[src/rtl/wb_master_ctrl.sv]
`default_nettype none
// +----------------------------------------------------------------------------+
// | Module   : wb_master_ctrl                                                  |
// | Purpose  : Single-outstanding Wishbone B4 pipelined initiator. Takes one   |
// |            read/write command on a valid/ready port, runs one Wishbone     |
// |            cycle (with retry on rty and an optional timeout) and returns   |
// |            read data plus a 2-bit status on a valid/ready response port.   |
// | Ports    : clk_i, rst_n_i (sync, active-low)                               |
// |            cmd_valid_i/cmd_ready_o, cmd_we_i, cmd_adr_i, cmd_dat_i,        |
// |            cmd_sel_i                      - command channel                |
// |            rsp_valid_o/rsp_ready_i, rsp_dat_o, rsp_status_o                |
// |                                           - response channel               |
// |            wb_cyc_o, wb_stb_o, wb_we_o, wb_adr_o, wb_sel_o, wb_dat_o       |
// |            wb_dat_i, wb_ack_i, wb_err_i, wb_rty_i, wb_stall_i              |
// |                                           - Wishbone master side           |
// | Status   : 00 OK, 01 ERR, 10 RETRY_EXHAUSTED, 11 TIMEOUT                   |
// | Config   : define WB_MASTER_TIMEOUT_EN to build the per-attempt timeout    |
// |            counter (TIMEOUT_CYCLES); otherwise the master waits forever.   |
// | Revision : 1.0 - initial release                                           |
// +----------------------------------------------------------------------------+
module wb_master_ctrl #(
  parameter int ADDR_WIDTH     = 32,
  parameter int RETRY_MAX      = 3,
  parameter int TIMEOUT_CYCLES = 255
) (
  input  logic                  clk_i,
  input  logic                  rst_n_i,
  input  logic                  cmd_valid_i,
  output logic                  cmd_ready_o,
  input  logic                  cmd_we_i,
  input  logic [ADDR_WIDTH-1:0] cmd_adr_i,
  input  logic [31:0]           cmd_dat_i,
  input  logic [3:0]            cmd_sel_i,
  output logic                  rsp_valid_o,
  input  logic                  rsp_ready_i,
  output logic [31:0]           rsp_dat_o,
  output logic [1:0]            rsp_status_o,
  output logic                  wb_cyc_o,
  output logic                  wb_stb_o,
  output logic                  wb_we_o,
  output logic [ADDR_WIDTH-1:0] wb_adr_o,
  output logic [3:0]            wb_sel_o,
  output logic [31:0]           wb_dat_o,
  input  logic [31:0]           wb_dat_i,
  input  logic                  wb_ack_i,
  input  logic                  wb_err_i,
  input  logic                  wb_rty_i,
  input  logic                  wb_stall_i
);

  // A zero RETRY_MAX still needs a 1-bit counter so the compare stays legal.
  localparam int                 c_rty_w   = (RETRY_MAX > 0) ? $clog2(RETRY_MAX + 1) : 1;
  localparam logic [c_rty_w-1:0] c_rty_max = c_rty_w'(RETRY_MAX);

  localparam logic [1:0] c_st_ok  = 2'b00;
  localparam logic [1:0] c_st_err = 2'b01;
  localparam logic [1:0] c_st_rty = 2'b10;
  localparam logic [1:0] c_st_tmo = 2'b11;

  typedef enum logic [1:0] {
    S_IDLE = 2'd0,
    S_REQ  = 2'd1,
    S_WAIT = 2'd2,
    S_RSP  = 2'd3
  } state_t;

  state_t                r_state,      w_state_nxt;
  logic                  r_cyc,        w_cyc_nxt;
  logic                  r_stb,        w_stb_nxt;
  logic                  r_we,         w_we_nxt;
  logic [ADDR_WIDTH-1:0] r_adr,        w_adr_nxt;
  logic [3:0]            r_sel,        w_sel_nxt;
  logic [31:0]           r_dat,        w_dat_nxt;
  logic                  r_rsp_valid,  w_rsp_valid_nxt;
  logic [31:0]           r_rsp_dat,    w_rsp_dat_nxt;
  logic [1:0]            r_rsp_status, w_rsp_status_nxt;
  logic [c_rty_w-1:0]    r_rty_cnt,    w_rty_cnt_nxt;

  logic       w_fin;         // attempt ends this cycle, go to RSP
  logic [1:0] w_fin_status;
  logic       w_tmo_clr;     // a new attempt starts next cycle
  logic       w_tmo_hit;     // current cycle is the last one allowed

  // --------------------------------------------------------------------------
  // Optional per-attempt timeout counter
  // --------------------------------------------------------------------------
`ifdef WB_MASTER_TIMEOUT_EN
  localparam int                 c_tmo_w    = $clog2(TIMEOUT_CYCLES + 1);
  localparam logic [c_tmo_w-1:0] c_tmo_last = c_tmo_w'(TIMEOUT_CYCLES - 1);

  logic [c_tmo_w-1:0] r_tmo_cnt;

  // Counter holds the number of cycles already spent in this attempt, so
  // the TIMEOUT_CYCLES-th cycle with cyc high is the one where it equals N-1.
  assign w_tmo_hit = (r_tmo_cnt == c_tmo_last);

  always_ff @(posedge clk_i) begin
    if (!rst_n_i || w_tmo_clr) begin
      r_tmo_cnt <= '0;
    end else if (r_state == S_REQ || r_state == S_WAIT) begin
      r_tmo_cnt <= r_tmo_cnt + 1'b1;
    end
  end
`else
  localparam int c_unused_tmo = TIMEOUT_CYCLES;
  logic          w_unused_tmo_clr;

  assign w_unused_tmo_clr = w_tmo_clr;
  assign w_tmo_hit        = 1'b0;
`endif

  // --------------------------------------------------------------------------
  // Next-state and next-output decode
  // --------------------------------------------------------------------------
  always_comb begin
    w_state_nxt      = r_state;
    w_cyc_nxt        = r_cyc;
    w_stb_nxt        = r_stb;
    w_we_nxt         = r_we;
    w_adr_nxt        = r_adr;
    w_sel_nxt        = r_sel;
    w_dat_nxt        = r_dat;
    w_rsp_valid_nxt  = r_rsp_valid;
    w_rsp_dat_nxt    = r_rsp_dat;
    w_rsp_status_nxt = r_rsp_status;
    w_rty_cnt_nxt    = r_rty_cnt;
    w_tmo_clr        = 1'b0;
    w_fin            = 1'b0;
    w_fin_status     = c_st_ok;

    unique case (r_state)
      S_IDLE: begin
        if (cmd_valid_i) begin
          w_we_nxt      = cmd_we_i;
          w_adr_nxt     = cmd_adr_i;
          w_dat_nxt     = cmd_dat_i;
          w_sel_nxt     = cmd_sel_i;
          w_rty_cnt_nxt = '0;
          w_cyc_nxt     = 1'b1;
          w_stb_nxt     = 1'b1;
          w_tmo_clr     = 1'b1;
          w_state_nxt   = S_REQ;
        end
      end

      S_REQ, S_WAIT: begin
        // While the strobe is stalled the slave has not taken the request,
        // so its response lines carry nothing for us yet.
        if (r_state == S_WAIT || !wb_stall_i) begin
          if (wb_err_i) begin
            w_fin        = 1'b1;
            w_fin_status = c_st_err;
          end else if (wb_rty_i) begin
            if (r_rty_cnt < c_rty_max) begin
              // Keep cyc asserted and re-strobe the same request.
              w_rty_cnt_nxt = r_rty_cnt + 1'b1;
              w_stb_nxt     = 1'b1;
              w_tmo_clr     = 1'b1;
              w_state_nxt   = S_REQ;
            end else begin
              w_fin        = 1'b1;
              w_fin_status = c_st_rty;
            end
          end else if (wb_ack_i) begin
            w_fin        = 1'b1;
            w_fin_status = c_st_ok;
          end else if (r_state == S_REQ) begin
            w_stb_nxt   = 1'b0;
            w_state_nxt = S_WAIT;
          end
        end

        // A termination (including a retry) on the expiry cycle wins.
        if (w_tmo_hit && !w_fin && !w_tmo_clr) begin
          w_fin        = 1'b1;
          w_fin_status = c_st_tmo;
        end

        if (w_fin) begin
          w_cyc_nxt        = 1'b0;
          w_stb_nxt        = 1'b0;
          w_rsp_valid_nxt  = 1'b1;
          w_rsp_status_nxt = w_fin_status;
          w_rsp_dat_nxt    = (w_fin_status == c_st_ok && !r_we) ? wb_dat_i : 32'h0;
          w_state_nxt      = S_RSP;
        end
      end

      S_RSP: begin
        if (rsp_ready_i) begin
          w_rsp_valid_nxt = 1'b0;
          w_state_nxt     = S_IDLE;
        end
      end

      default: begin
        w_state_nxt = S_IDLE;
      end
    endcase
  end

  // --------------------------------------------------------------------------
  // State and output registers
  // --------------------------------------------------------------------------
  always_ff @(posedge clk_i) begin
    if (!rst_n_i) begin
      r_state      <= S_IDLE;
      r_cyc        <= 1'b0;
      r_stb        <= 1'b0;
      r_we         <= 1'b0;
      r_adr        <= '0;
      r_sel        <= 4'h0;
      r_dat        <= 32'h0;
      r_rsp_valid  <= 1'b0;
      r_rsp_dat    <= 32'h0;
      r_rsp_status <= 2'b00;
      r_rty_cnt    <= '0;
    end else begin
      r_state      <= w_state_nxt;
      r_cyc        <= w_cyc_nxt;
      r_stb        <= w_stb_nxt;
      r_we         <= w_we_nxt;
      r_adr        <= w_adr_nxt;
      r_sel        <= w_sel_nxt;
      r_dat        <= w_dat_nxt;
      r_rsp_valid  <= w_rsp_valid_nxt;
      r_rsp_dat    <= w_rsp_dat_nxt;
      r_rsp_status <= w_rsp_status_nxt;
      r_rty_cnt    <= w_rty_cnt_nxt;
    end
  end

  // Ready is decoded straight from the state so a command can be taken the
  // cycle after a response handshake; held low while reset is asserted.
  assign cmd_ready_o  = rst_n_i && (r_state == S_IDLE);

  assign wb_cyc_o     = r_cyc;
  assign wb_stb_o     = r_stb;
  assign wb_we_o      = r_we;
  assign wb_adr_o     = r_adr;
  assign wb_sel_o     = r_sel;
  assign wb_dat_o     = r_dat;
  assign rsp_valid_o  = r_rsp_valid;
  assign rsp_dat_o    = r_rsp_dat;
  assign rsp_status_o = r_rsp_status;

endmodule
`default_nettype wire

[config.mk]
export PLATFORM = asap7
export DESIGN_NAME = wb_master_ctrl
export DESIGN_NICKNAME = d
export VERILOG_FILES = /design/src/rtl/wb_master_ctrl.sv
export SDC_FILE = /design/constraint.sdc
export NUM_CORES = 1
export LEC_CHECK = 0
export BUFFER_PORTS_ARGS = -buffer_cell BUFx2_ASAP7_75t_R
export CORE_MARGIN = 1
export CORE_UTILIZATION = 45
export CORNER = BC
export CTS_CLUSTER_DIAMETER = 40
export DETAILED_ROUTE_END_ITERATION = 10
export PLACE_DENSITY = 0.82
export SYNTH_ARGS = -nofsm -noshare
export SYNTH_HDL_FRONTEND = slang
export SYNTH_SLANG_ARGS = --single-unit
[constraint.sdc]
# times in ps, capacitances in fF
create_clock -name clk_i -period 200 [get_ports clk_i]
set_clock_uncertainty 15 [all_clocks]
set_input_delay 40 -clock clk_i [delete_from_list [all_inputs] [get_ports clk_i]]
set_output_delay 40 -clock clk_i [all_outputs]
set_load 2 [all_outputs]
==> results of run 1 <==
[metal layers]
metal / vias up / share of wire / global-route usage
M1: 2309 / - / -
M6: 0 / 0 / 0
M7: - / 0 / 0
M4: 160 / 0.094 / 0.03414
M5: 2 / 0.096 / 0.06385
M2: 2950 / 0.32 / 0.1770
M3: 397 / 0.49 / 0.2017
[power groups by stage]
stage	registers [W]	logic, W	clock network [W]
final	0.00108	0.000860	0.000622
after global routing	0.00108	0.000895	0.000651
after CTS	0.00108	0.000842	0.000628
after detailed placement	0.00111	0.000775	0
after global placement	0.00111	0.000767	0
after floorplan	0.00111	0.000551	0
[state kept, by name, summed over array words and instances, names as in the netlist, 2 cells and up]
signal,count
rsp_dat_o,32
wb_adr_o,32
r_state,2
wb_dat_o,32
r_rty_cnt,2
wb_sel_o,4
rsp_status_o,2
[layout make-up]
class                           count  share of cell area
Clock buffer                       13             0.02327
Clock inverter                      3            0.003093
Inverter                          115             0.05082
Multi-Input combinational cell    256              0.2958
Sequential cell                   110              0.3243
Tap cell                           90             0.02651
Timing Repair Buffer              351              0.2762
[repair_timing]
action / CTS / global route
pin swaps: 1 / 2
endpoints found under the setup margin: 4 / 95
hold buffers: 103 / 0
gates cloned: 0 / 2
endpoints found under the hold margin: 102 / 0
setup buffers: 2 / 0
resized for setup: 5 / 10
[tightest hold or removal path, stage by stage]
cell,delay (ps)
BUFx2_ASAP7_75t_R,11
AO32x1_ASAP7_75t_R,17
AND2x2_ASAP7_75t_R,13
[cell families (layout without fill, tap and decap cells)]
family | Yosys count | after routing | synth area share
and+or+nand+nor | 129 | 129 | 0.1907
DFF | 110 | 110 | 0.4595
xor gates and xnor gates | 2 | 2 | 0.005013
buffers and inverters | 151 | 482 | 0.1224
AOI/OAI and AO/OA | 125 | 125 | 0.2224
[metrics by stage]
stage / worst slack (ps) / util / setup TNS [ps]
after floorplan: 0.3772 / - / 0
after global placement: -1.080 / 0.5823 / -8.930
after detailed placement: -2.357 / 0.5823 / -27.68
after CTS: -2.717 / 0.6523 / -4.086
after global routing: -7.620 / 0.6559 / -196.2
final: -2.692 / 0.6559 / -39.72
[path summary, 6_finish.rpt]
path                                 startpoint               to  depth (start not counted)
worst min-delay path                cmd_valid_i         wb_cyc_o                          3
worst max-delay path                 r_state[0]     rsp_dat_o[1]                          7
worst max register to register       r_state[0]     rsp_dat_o[1]                          7
worst min register to register  rsp_status_o[0]  rsp_status_o[0]                          2
[synthesized netlist by cell type, types with 2 or more instances]
| cell | count |
|---|---|
| INVx1_ASAP7_75t_R | 115 |
| DFFHQNx1_ASAP7_75t_R | 110 |
| NAND2x1_ASAP7_75t_R | 73 |
| OA211x2_ASAP7_75t_R | 72 |
| AND2x4_ASAP7_75t_R | 30 |
| AO22x2_ASAP7_75t_R | 30 |
| BUFx2_ASAP7_75t_R | 23 |
| BUFx6f_ASAP7_75t_R | 11 |
| AND2x2_ASAP7_75t_R | 7 |
| AO21x1_ASAP7_75t_R | 7 |
| OA21x2_ASAP7_75t_R | 5 |
| AND3x1_ASAP7_75t_R | 4 |
| NOR2x1_ASAP7_75t_R | 4 |
| OR3x1_ASAP7_75t_R | 4 |
| AOI21x1_ASAP7_75t_R | 3 |
| OR2x2_ASAP7_75t_R | 3 |
| AO22x1_ASAP7_75t_R | 2 |
| AOI22x1_ASAP7_75t_R | 2 |
| BUFx4f_ASAP7_75t_R | 2 |
==> results.ini, run 1 <==
[synth]
synth_cells=517
synth_warnings=1
synth.cell_area_um2=69.81
synth.distinct_cells=29
synth.net_count=626
yosys-top-cells-area=DFFHQNx1_ASAP7_75t_R, OA211x2_ASAP7_75t_R, NAND2x1_ASAP7_75t_R
synth_ff_type=DFFHQNx1_ASAP7_75t_R
synth_top_area_share=0.4595
synth.yosys.seq_area_share=0.4595
synthArstFlopShare=0
avg_synthesized_cell_area_um2=0.1350
synth_top_area_cell=DFFHQNx1_ASAP7_75t_R
yosys_register_bits=110

[critical_path]
r2r_slack_ps=-3
maximum_fanout_encountered_on_the_critical_timing_path=13
worstPathBufferInverterCount=3
crit_chain=BUFx3 > BUFx6f > AO21x1 > AND5x2 > BUFx6f > AO22x2 > AND2x4
worstSetupPathType=reg2reg
critPathArrivalTime_ps=231
critPathMaxStageDelay_ps=44
worstPathRequired_ps=228
path_delay_family=buffers and inverters
endpoint_kind=flip-flop
cpMostUsedCell=BUFx6f_ASAP7_75t_R
start_kind=flip-flop
critPathSlowestCell=DFFHQNx2_ASAP7_75t_R

[clocking]
clk-insertion-delay-late_ps=50
cts_root_buffer=BUFx4_ASAP7_75t_R
path_clk_slew_ps=23
tritoncts=built
total_clock_sinks=110
h-tree-depth=3
clock_path_buffers=2
numCtsBuffers=9

[sta]
postLayoutSetupSlackWorst_ps=-2.692
finalHoldWorstSlack_ps=3.426
maxSlewViolCount=0
final_hold_viol_count=0
timing.slew.headroom=0.7626
worst-slew-pin-transition_ps=75.95
rsz0062_at_grt=true
fmaxAchievable_mhz=4934
finalSetupViolCount=29
period_minus_slack_ps=202.7
fin_crit_sh=1.013

[power_and_ir_drop]
peakVddDrop_uv=8394
power_per_unit_of_standard_cell_area_nw_per_um2=25860
p_sw_frac=0.3011
total_leakage_power_nw=64.47
seq_power_share=0.421
pwr-share-comb=0.336
p_total_w=0.002560
power.clock.fraction=0.243
net-switching-power_w=0.0007708
internal-power_w=0.001789

[layout]
multi_input_comb_area_um2=29.28
nNetsFinal=952
most_frequent_standard_cell_in_the_layout_excluding_fill_and_tap_cells=BUFx2_ASAP7_75t_R
layout.cell_area.non_filler_um2=98.98
post_route_cells_drive_above_1_share=0.6108
fillerInstances=628
non_filler_instance_count_after_layout=938
seqCellArea_um2=32.11
flow.area_growth_from_synthesis_pct=41.79
antennaDiodeCount=0
layout_common_cells=BUFx2_ASAP7_75t_R, INVx1_ASAP7_75t_R, DFFHQNx1_ASAP7_75t_R, NAND2x1_ASAP7_75t_R, OA211x2_ASAP7_75t_R

[placed_design]
detailedPlacementHpwl_um=1204
numPlacedInstances=815
finalWeightedCongestion=0.5842
place.port_buffers=215
placed_area_um2=87.87

[floorplan]
standard_cell_core_area_um2=150.9
die_area_um2=208.9
effective_utilization_at_floorplan=0.4626
chipHeight_um=14.46
die-width_um=14.46
rows=45
ioPinCount=216

[route]
overall_via_count_from_detail_route=5818
m4_wirelength_um=159
drtPass1Iterations=4
initialDrtViolationCount=132
routedWlPerCell_um=1.802
wirelength_um=1690
drc_errors=0
post_detailed_route_count_of_antenna_violating_nets=0
post_drt_via_cell_ratio=6.203
routedLengthm2_um=543
m3_wirelength_um=823

[hold_path]
timing.hold.worst.class=in2reg

[grt]
gr-total-overflow=0
groute.usage.overall=0.09729
grt_first_pass_wirelength_um=2648
largest_net_degree_at_the_start_of_global_routing=44
first_global_vias=5914

[run]
drv_cap=0

[outcome]
run_status=complete, but fails checks
violations=negative setup slack

Power figures use the tool's default switching activity.
==> inputs of run 2 (changes only) <==
- REMOVE_ABC_BUFFERS: default -> 1
- SKIP_LAST_GASP: default -> 1
==> run 2 against run 1 <==
  * Critical endpoint unchanged
  * The flow still finishes with violations (negative setup slack)
  * Global-route usage rose by 0.10 points
  * Cell count increased by 1.5%
  * Design area rose by 2.0%
  * Die area did not move
  * Core utilization rose by 1.3 points
  * Sequential share of layout area decreased by 0.66 points
  * Count of clock-buffer cells in the layout is 1 higher
  * Combinational power rose by 6.7%
  * Maximum frequency is 4.7% lower
  * Critical path depth stayed put
==> results.ini, run 2 (same netlist as run 1, synthesis figures left out) <==
[clocking]
h-tree-depth=3
path_clk_slew_ps=25
clk-insertion-delay-late_ps=51
clock_path_buffers=2
cts_root_buffer=BUFx4_ASAP7_75t_R
total_clock_sinks=110
tritoncts=built
numCtsBuffers=9

[layout]
layout.core_utilization=0.6693
nNetsFinal=968
flow.area_growth_from_synthesis_pct=44.67
layout_common_cells=BUFx2_ASAP7_75t_R, INVx1_ASAP7_75t_R, DFFHQNx1_ASAP7_75t_R, NAND2x1_ASAP7_75t_R, OA211x2_ASAP7_75t_R
most_frequent_standard_cell_in_the_layout_excluding_fill_and_tap_cells=BUFx2_ASAP7_75t_R
post_route_cells_drive_above_1_share=0.6218
non_filler_instance_count_after_layout=952
antennaDiodeCount=0

[floorplan]
die_area_um2=208.9
effective_utilization_at_floorplan=0.4626
rows=45
die-width_um=14.46
chipHeight_um=14.46
ioPinCount=216
standard_cell_core_area_um2=150.9

[power_and_ir_drop]
total_leakage_power_nw=66.83
peakVddDrop_uv=7202
power_per_unit_of_standard_cell_area_nw_per_um2=25590

[critical_path]
maximum_fanout_encountered_on_the_critical_timing_path=8
crit_chain=BUFx6f > XOR2x1 > AND2x2 > AND5x2 > BUFx6f > AO22x2 > AND2x4
critPathSlowestCell=DFFHQNx2_ASAP7_75t_R
worstSetupPathType=reg2reg
worstPathRequired_ps=227
path_delay_family=simple AND/OR/NAND/NOR gates
start_kind=flip-flop
worstPathBufferInverterCount=2
critPathMaxStageDelay_ps=49
critPathArrivalTime_ps=240
endpoint_kind=flip-flop
cpMostUsedCell=BUFx6f_ASAP7_75t_R

[run]
drv_cap=0

[sta]
fin_crit_sh=1.064
rsz0062_at_grt=true
period_minus_slack_ps=212.7
maxSlewViolCount=0
postLayoutSetupSlackWorst_ps=-12.70
finalHoldWorstSlack_ps=3.672
final_hold_viol_count=0
timing.slew.headroom=0.8240
fmaxAchievable_mhz=4701
worst-slew-pin-transition_ps=56.31
finalSetupViolCount=82

[outcome]
violations=negative setup slack
run_status=complete, but fails checks

[grt]
grt_first_pass_wirelength_um=2692
largest_net_degree_at_the_start_of_global_routing=46
gr-total-overflow=0
groute.usage.overall=0.09828
first_global_vias=5847

[route]
wirelength_um=1796
post_drt_via_cell_ratio=6.215
overall_via_count_from_detail_route=5917
initialDrtViolationCount=108
post_detailed_route_count_of_antenna_violating_nets=0
drtPass1Iterations=3
routedWlPerCell_um=1.887
drc_errors=0

[placed_design]
place.port_buffers=215
finalWeightedCongestion=0.5712
detailedPlacementHpwl_um=1204
numPlacedInstances=816
dp_slack_ps=-9.082

[hold_path]
timing.hold.worst.class=in2reg

run 2: changes by cell type in the layout (fill, tap and decap cells not counted), sizes merged:
cell,change
BUF,+15
INV,-3
OR2,+2
run 2: path summary, 6_finish.rpt:
path	to	cells after the start	slack, ps	startpoint
worst min register to register	rsp_valid_o	2	31	rsp_valid_o
worst max register to register	rsp_dat_o[1]	7	-13	r_state[1]
worst max-delay path	rsp_dat_o[1]	7	-13	r_state[1]
worst min-delay path	rsp_status_o[0]	3	4	wb_err_i
run 2: cell type report:
type	count	area (um^2)
Timing Repair Buffer	365	29.26
Fill cell	649	49.91
Multi-Input combinational cell	258	29.58
Tap cell	90	2.624
Sequential cell	110	32.09
Clock buffer	14	2.377
Inverter	115	5.059
run 2: where the power goes:
group          total (W)  leakage, nW  internal (W)  switching [W]
logic           0.000918         46.8      0.000501       0.000417
registers        0.00108         17.9       0.00100      0.0000755
clock network   0.000589         2.14      0.000320       0.000269
run 2: repair_timing:
action | CTS | global route
setup buffers | 4 | 5
cloned | 0 | 10
resized for setup | 4 | 34
pin swaps | 0 | 35
endpoints found under the hold margin | 102 | 1
setup endpoints to repair | 32 | 101
hold buffers | 102 | 1
run 2: stage by stage:
| step | area (um^2) | power, W | TNS (ps) |
|---|---|---|---|
| finish | 101.0 | 0.002585 | -447.5 |
| global route | 101.0 | 0.002651 | -755.3 |
| floorplan | 66.30 | 0.001646 | -10914 |
| CTS | 98.14 | 0.002500 | -267.4 |
| global placement | 87.83 | 0.001867 | -140.1 |
| detailed placement | 87.83 | 0.001877 | -232.1 |
run 2: per-layer routing:
metal  part of all wire  wire length (um)  global-route usage
M3                 0.49               880              0.2056
M7                    0                 0                   0
M6                    0                 0                   0
M4                0.093               167             0.03093
M2                 0.33               601              0.1858
M5                0.082               147             0.05776
run 2: worst reg2reg max path, delay by kind of cell, from the launching register on:
family / cells / stage delay, ps
simple gates: 3 / 66
flops: 1 / 49
buf+inv: 2 / 39
compound gates: 1 / 18
xor+xnor: 1 / 18
==> inputs of run 3 (changes only) <==
- SKIP_CTS_REPAIR_TIMING: default -> 1
==> run 3 against run 2 <==
  * First-iteration DRC count down 9.3%
  * Die area unchanged
  * Core utilization down 0.75 points
  * Non-clock buffer count down 3
  * Clock power about the same
  * The flow still finishes with violations (negative setup slack)
  * Worst hold slack worse by 0.25 ps
  * Power down 1.7%
==> results.ini, run 3 (same netlist as run 1, synthesis figures left out) <==
[placed_design]
dp_slack_ps=-9.082
finalWeightedCongestion=0.5712
place.port_buffers=215
detailedPlacementHpwl_um=1204

[route]
wirelength_um=1731
routedWlPerCell_um=1.828
initialDrtViolationCount=98
overall_via_count_from_detail_route=5800
post_drt_via_cell_ratio=6.125
drtPass1Iterations=3
post_detailed_route_count_of_antenna_violating_nets=0
drc_errors=0

[power_and_ir_drop]
total_leakage_power_nw=65.25
power_per_unit_of_standard_cell_area_nw_per_um2=25440
peakVddDrop_uv=7560

[grt]
groute.usage.overall=0.08746
largest_net_degree_at_the_start_of_global_routing=46
grt_first_pass_wirelength_um=2396
first_global_vias=5159
gr-total-overflow=0

[clocking]
clock_path_buffers=2
cts_root_buffer=BUFx4_ASAP7_75t_R
numCtsBuffers=9
tritoncts=built
h-tree-depth=3
clk-insertion-delay-late_ps=50
total_clock_sinks=110
path_clk_slew_ps=25

[outcome]
run_status=complete, but fails checks
violations=negative setup slack

[sta]
final_hold_viol_count=0
maxSlewViolCount=0
timing.slew.headroom=0.8251
period_minus_slack_ps=212.2
finalSetupViolCount=34
fin_crit_sh=1.061
fmaxAchievable_mhz=4713
worst-slew-pin-transition_ps=55.95
rsz0062_at_grt=true
postLayoutSetupSlackWorst_ps=-12.17

[critical_path]
worstSetupPathType=reg2out
length_in_cells_of_the_worst_reg_to_reg_path=7
critPathSlowestCell=DFFHQNx1_ASAP7_75t_R
path_delay_family=flip-flops
critical_path_cell_count=4
critPathArrivalTime_ps=157
start_kind=flip-flop
crit_chain=BUFx6f > BUFx6f > AND3x1 > BUFx3
maximum_fanout_encountered_on_the_critical_timing_path=5
worstPathBufferInverterCount=3
critPathMaxStageDelay_ps=45
cpMostUsedCell=BUFx6f_ASAP7_75t_R
worstPathRequired_ps=145
endpoint_kind=output pin

[layout]
layout.core_utilization=0.6617
antennaDiodeCount=0
nNetsFinal=963
fillerInstances=638
flow.area_growth_from_synthesis_pct=43.05
post_route_cells_drive_above_1_share=0.6149
most_frequent_standard_cell_in_the_layout_excluding_fill_and_tap_cells=BUFx2_ASAP7_75t_R
layout_common_cells=BUFx2_ASAP7_75t_R, INVx1_ASAP7_75t_R, DFFHQNx1_ASAP7_75t_R, NAND2x1_ASAP7_75t_R, OA211x2_ASAP7_75t_R

[hold_path]
timing.hold.worst.class=in2reg
hold_depth=3

[floorplan]
chipHeight_um=14.46
ioPinCount=216
standard_cell_core_area_um2=150.9
rows=45
effective_utilization_at_floorplan=0.4626
die-width_um=14.46
die_area_um2=208.9

[run]
drv_cap=0

[run 3: changes by cell type in the layout (fill, tap and decap cells not counted), moves of 2 or more]
cell	change
BUFx4_ASAP7_75t_R	-2
BUFx3_ASAP7_75t_R	+2
BUFx12f_ASAP7_75t_R	-3
AO22x2_ASAP7_75t_R	-2
AO22x1_ASAP7_75t_R	+2
[run 3: power breakdown]
group	internal, W	leakage, nW	total (W)	switching [W]
Combinational	0.000472	45.2	0.000877	0.000405
Clock	0.000320	2.14	0.000586	0.000266
Sequential	0.00100	17.9	0.00108	0.0000748
Total	0.00179	65.3	0.00254	0.000745
[run 3: layout make-up]
class / instances / area (um^2) / share of cell area
sequential: 110 / 32.09 / 0.3214
multi-input combinational: 256 / 29.28 / 0.2932
timing repair buffer: 362 / 28.45 / 0.2849
inverter: 115 / 5.045 / 0.05052
tap: 90 / 2.624 / 0.02628
clock buffer: 14 / 2.377 / 0.02380
[run 3: path summary, 6_finish.rpt]
check,startpoint,end,slack [ps]
max,r_state[0],cmd_ready_o,-12
min,wb_err_i,rsp_status_o[0],3
max reg2reg,r_state[0],rsp_dat_o[1],-10
min reg2reg,rsp_valid_o,rsp_valid_o,31
[run 3: stage by stage]
stage	hold WS, ps	power (W)	setup TNS (ps)	cells	instance area, um^2
floorplan	24.46	0.001646	-10914	481	66.30
global placement	30.56	0.001867	-140.1	816	87.83
detailed placement	30.84	0.001877	-232.1	816	87.83
CTS	-8.585	0.002439	-189.6	830	90.21
global route	1.659	0.002609	-420.3	947	99.86
finish	3.417	0.002540	-261.3	947	99.86
[run 3: routing by layer]
metal / up-vias / wire length [um] / track usage
M6: 0 / 0 / 0
M7: - / 0 / 0
M2: 2926 / 584 / 0.1798
M3: 411 / 847 / 0.1712
M5: 0 / 129 / 0.05206
M1: 2329 / - / -
M4: 134 / 169 / 0.02641
[run 3: tightest hold or removal path, cell delays in order]
cell                delay [ps]
BUFx2_ASAP7_75t_R           15
AO21x1_ASAP7_75t_R          16
AND3x1_ASAP7_75t_R          11
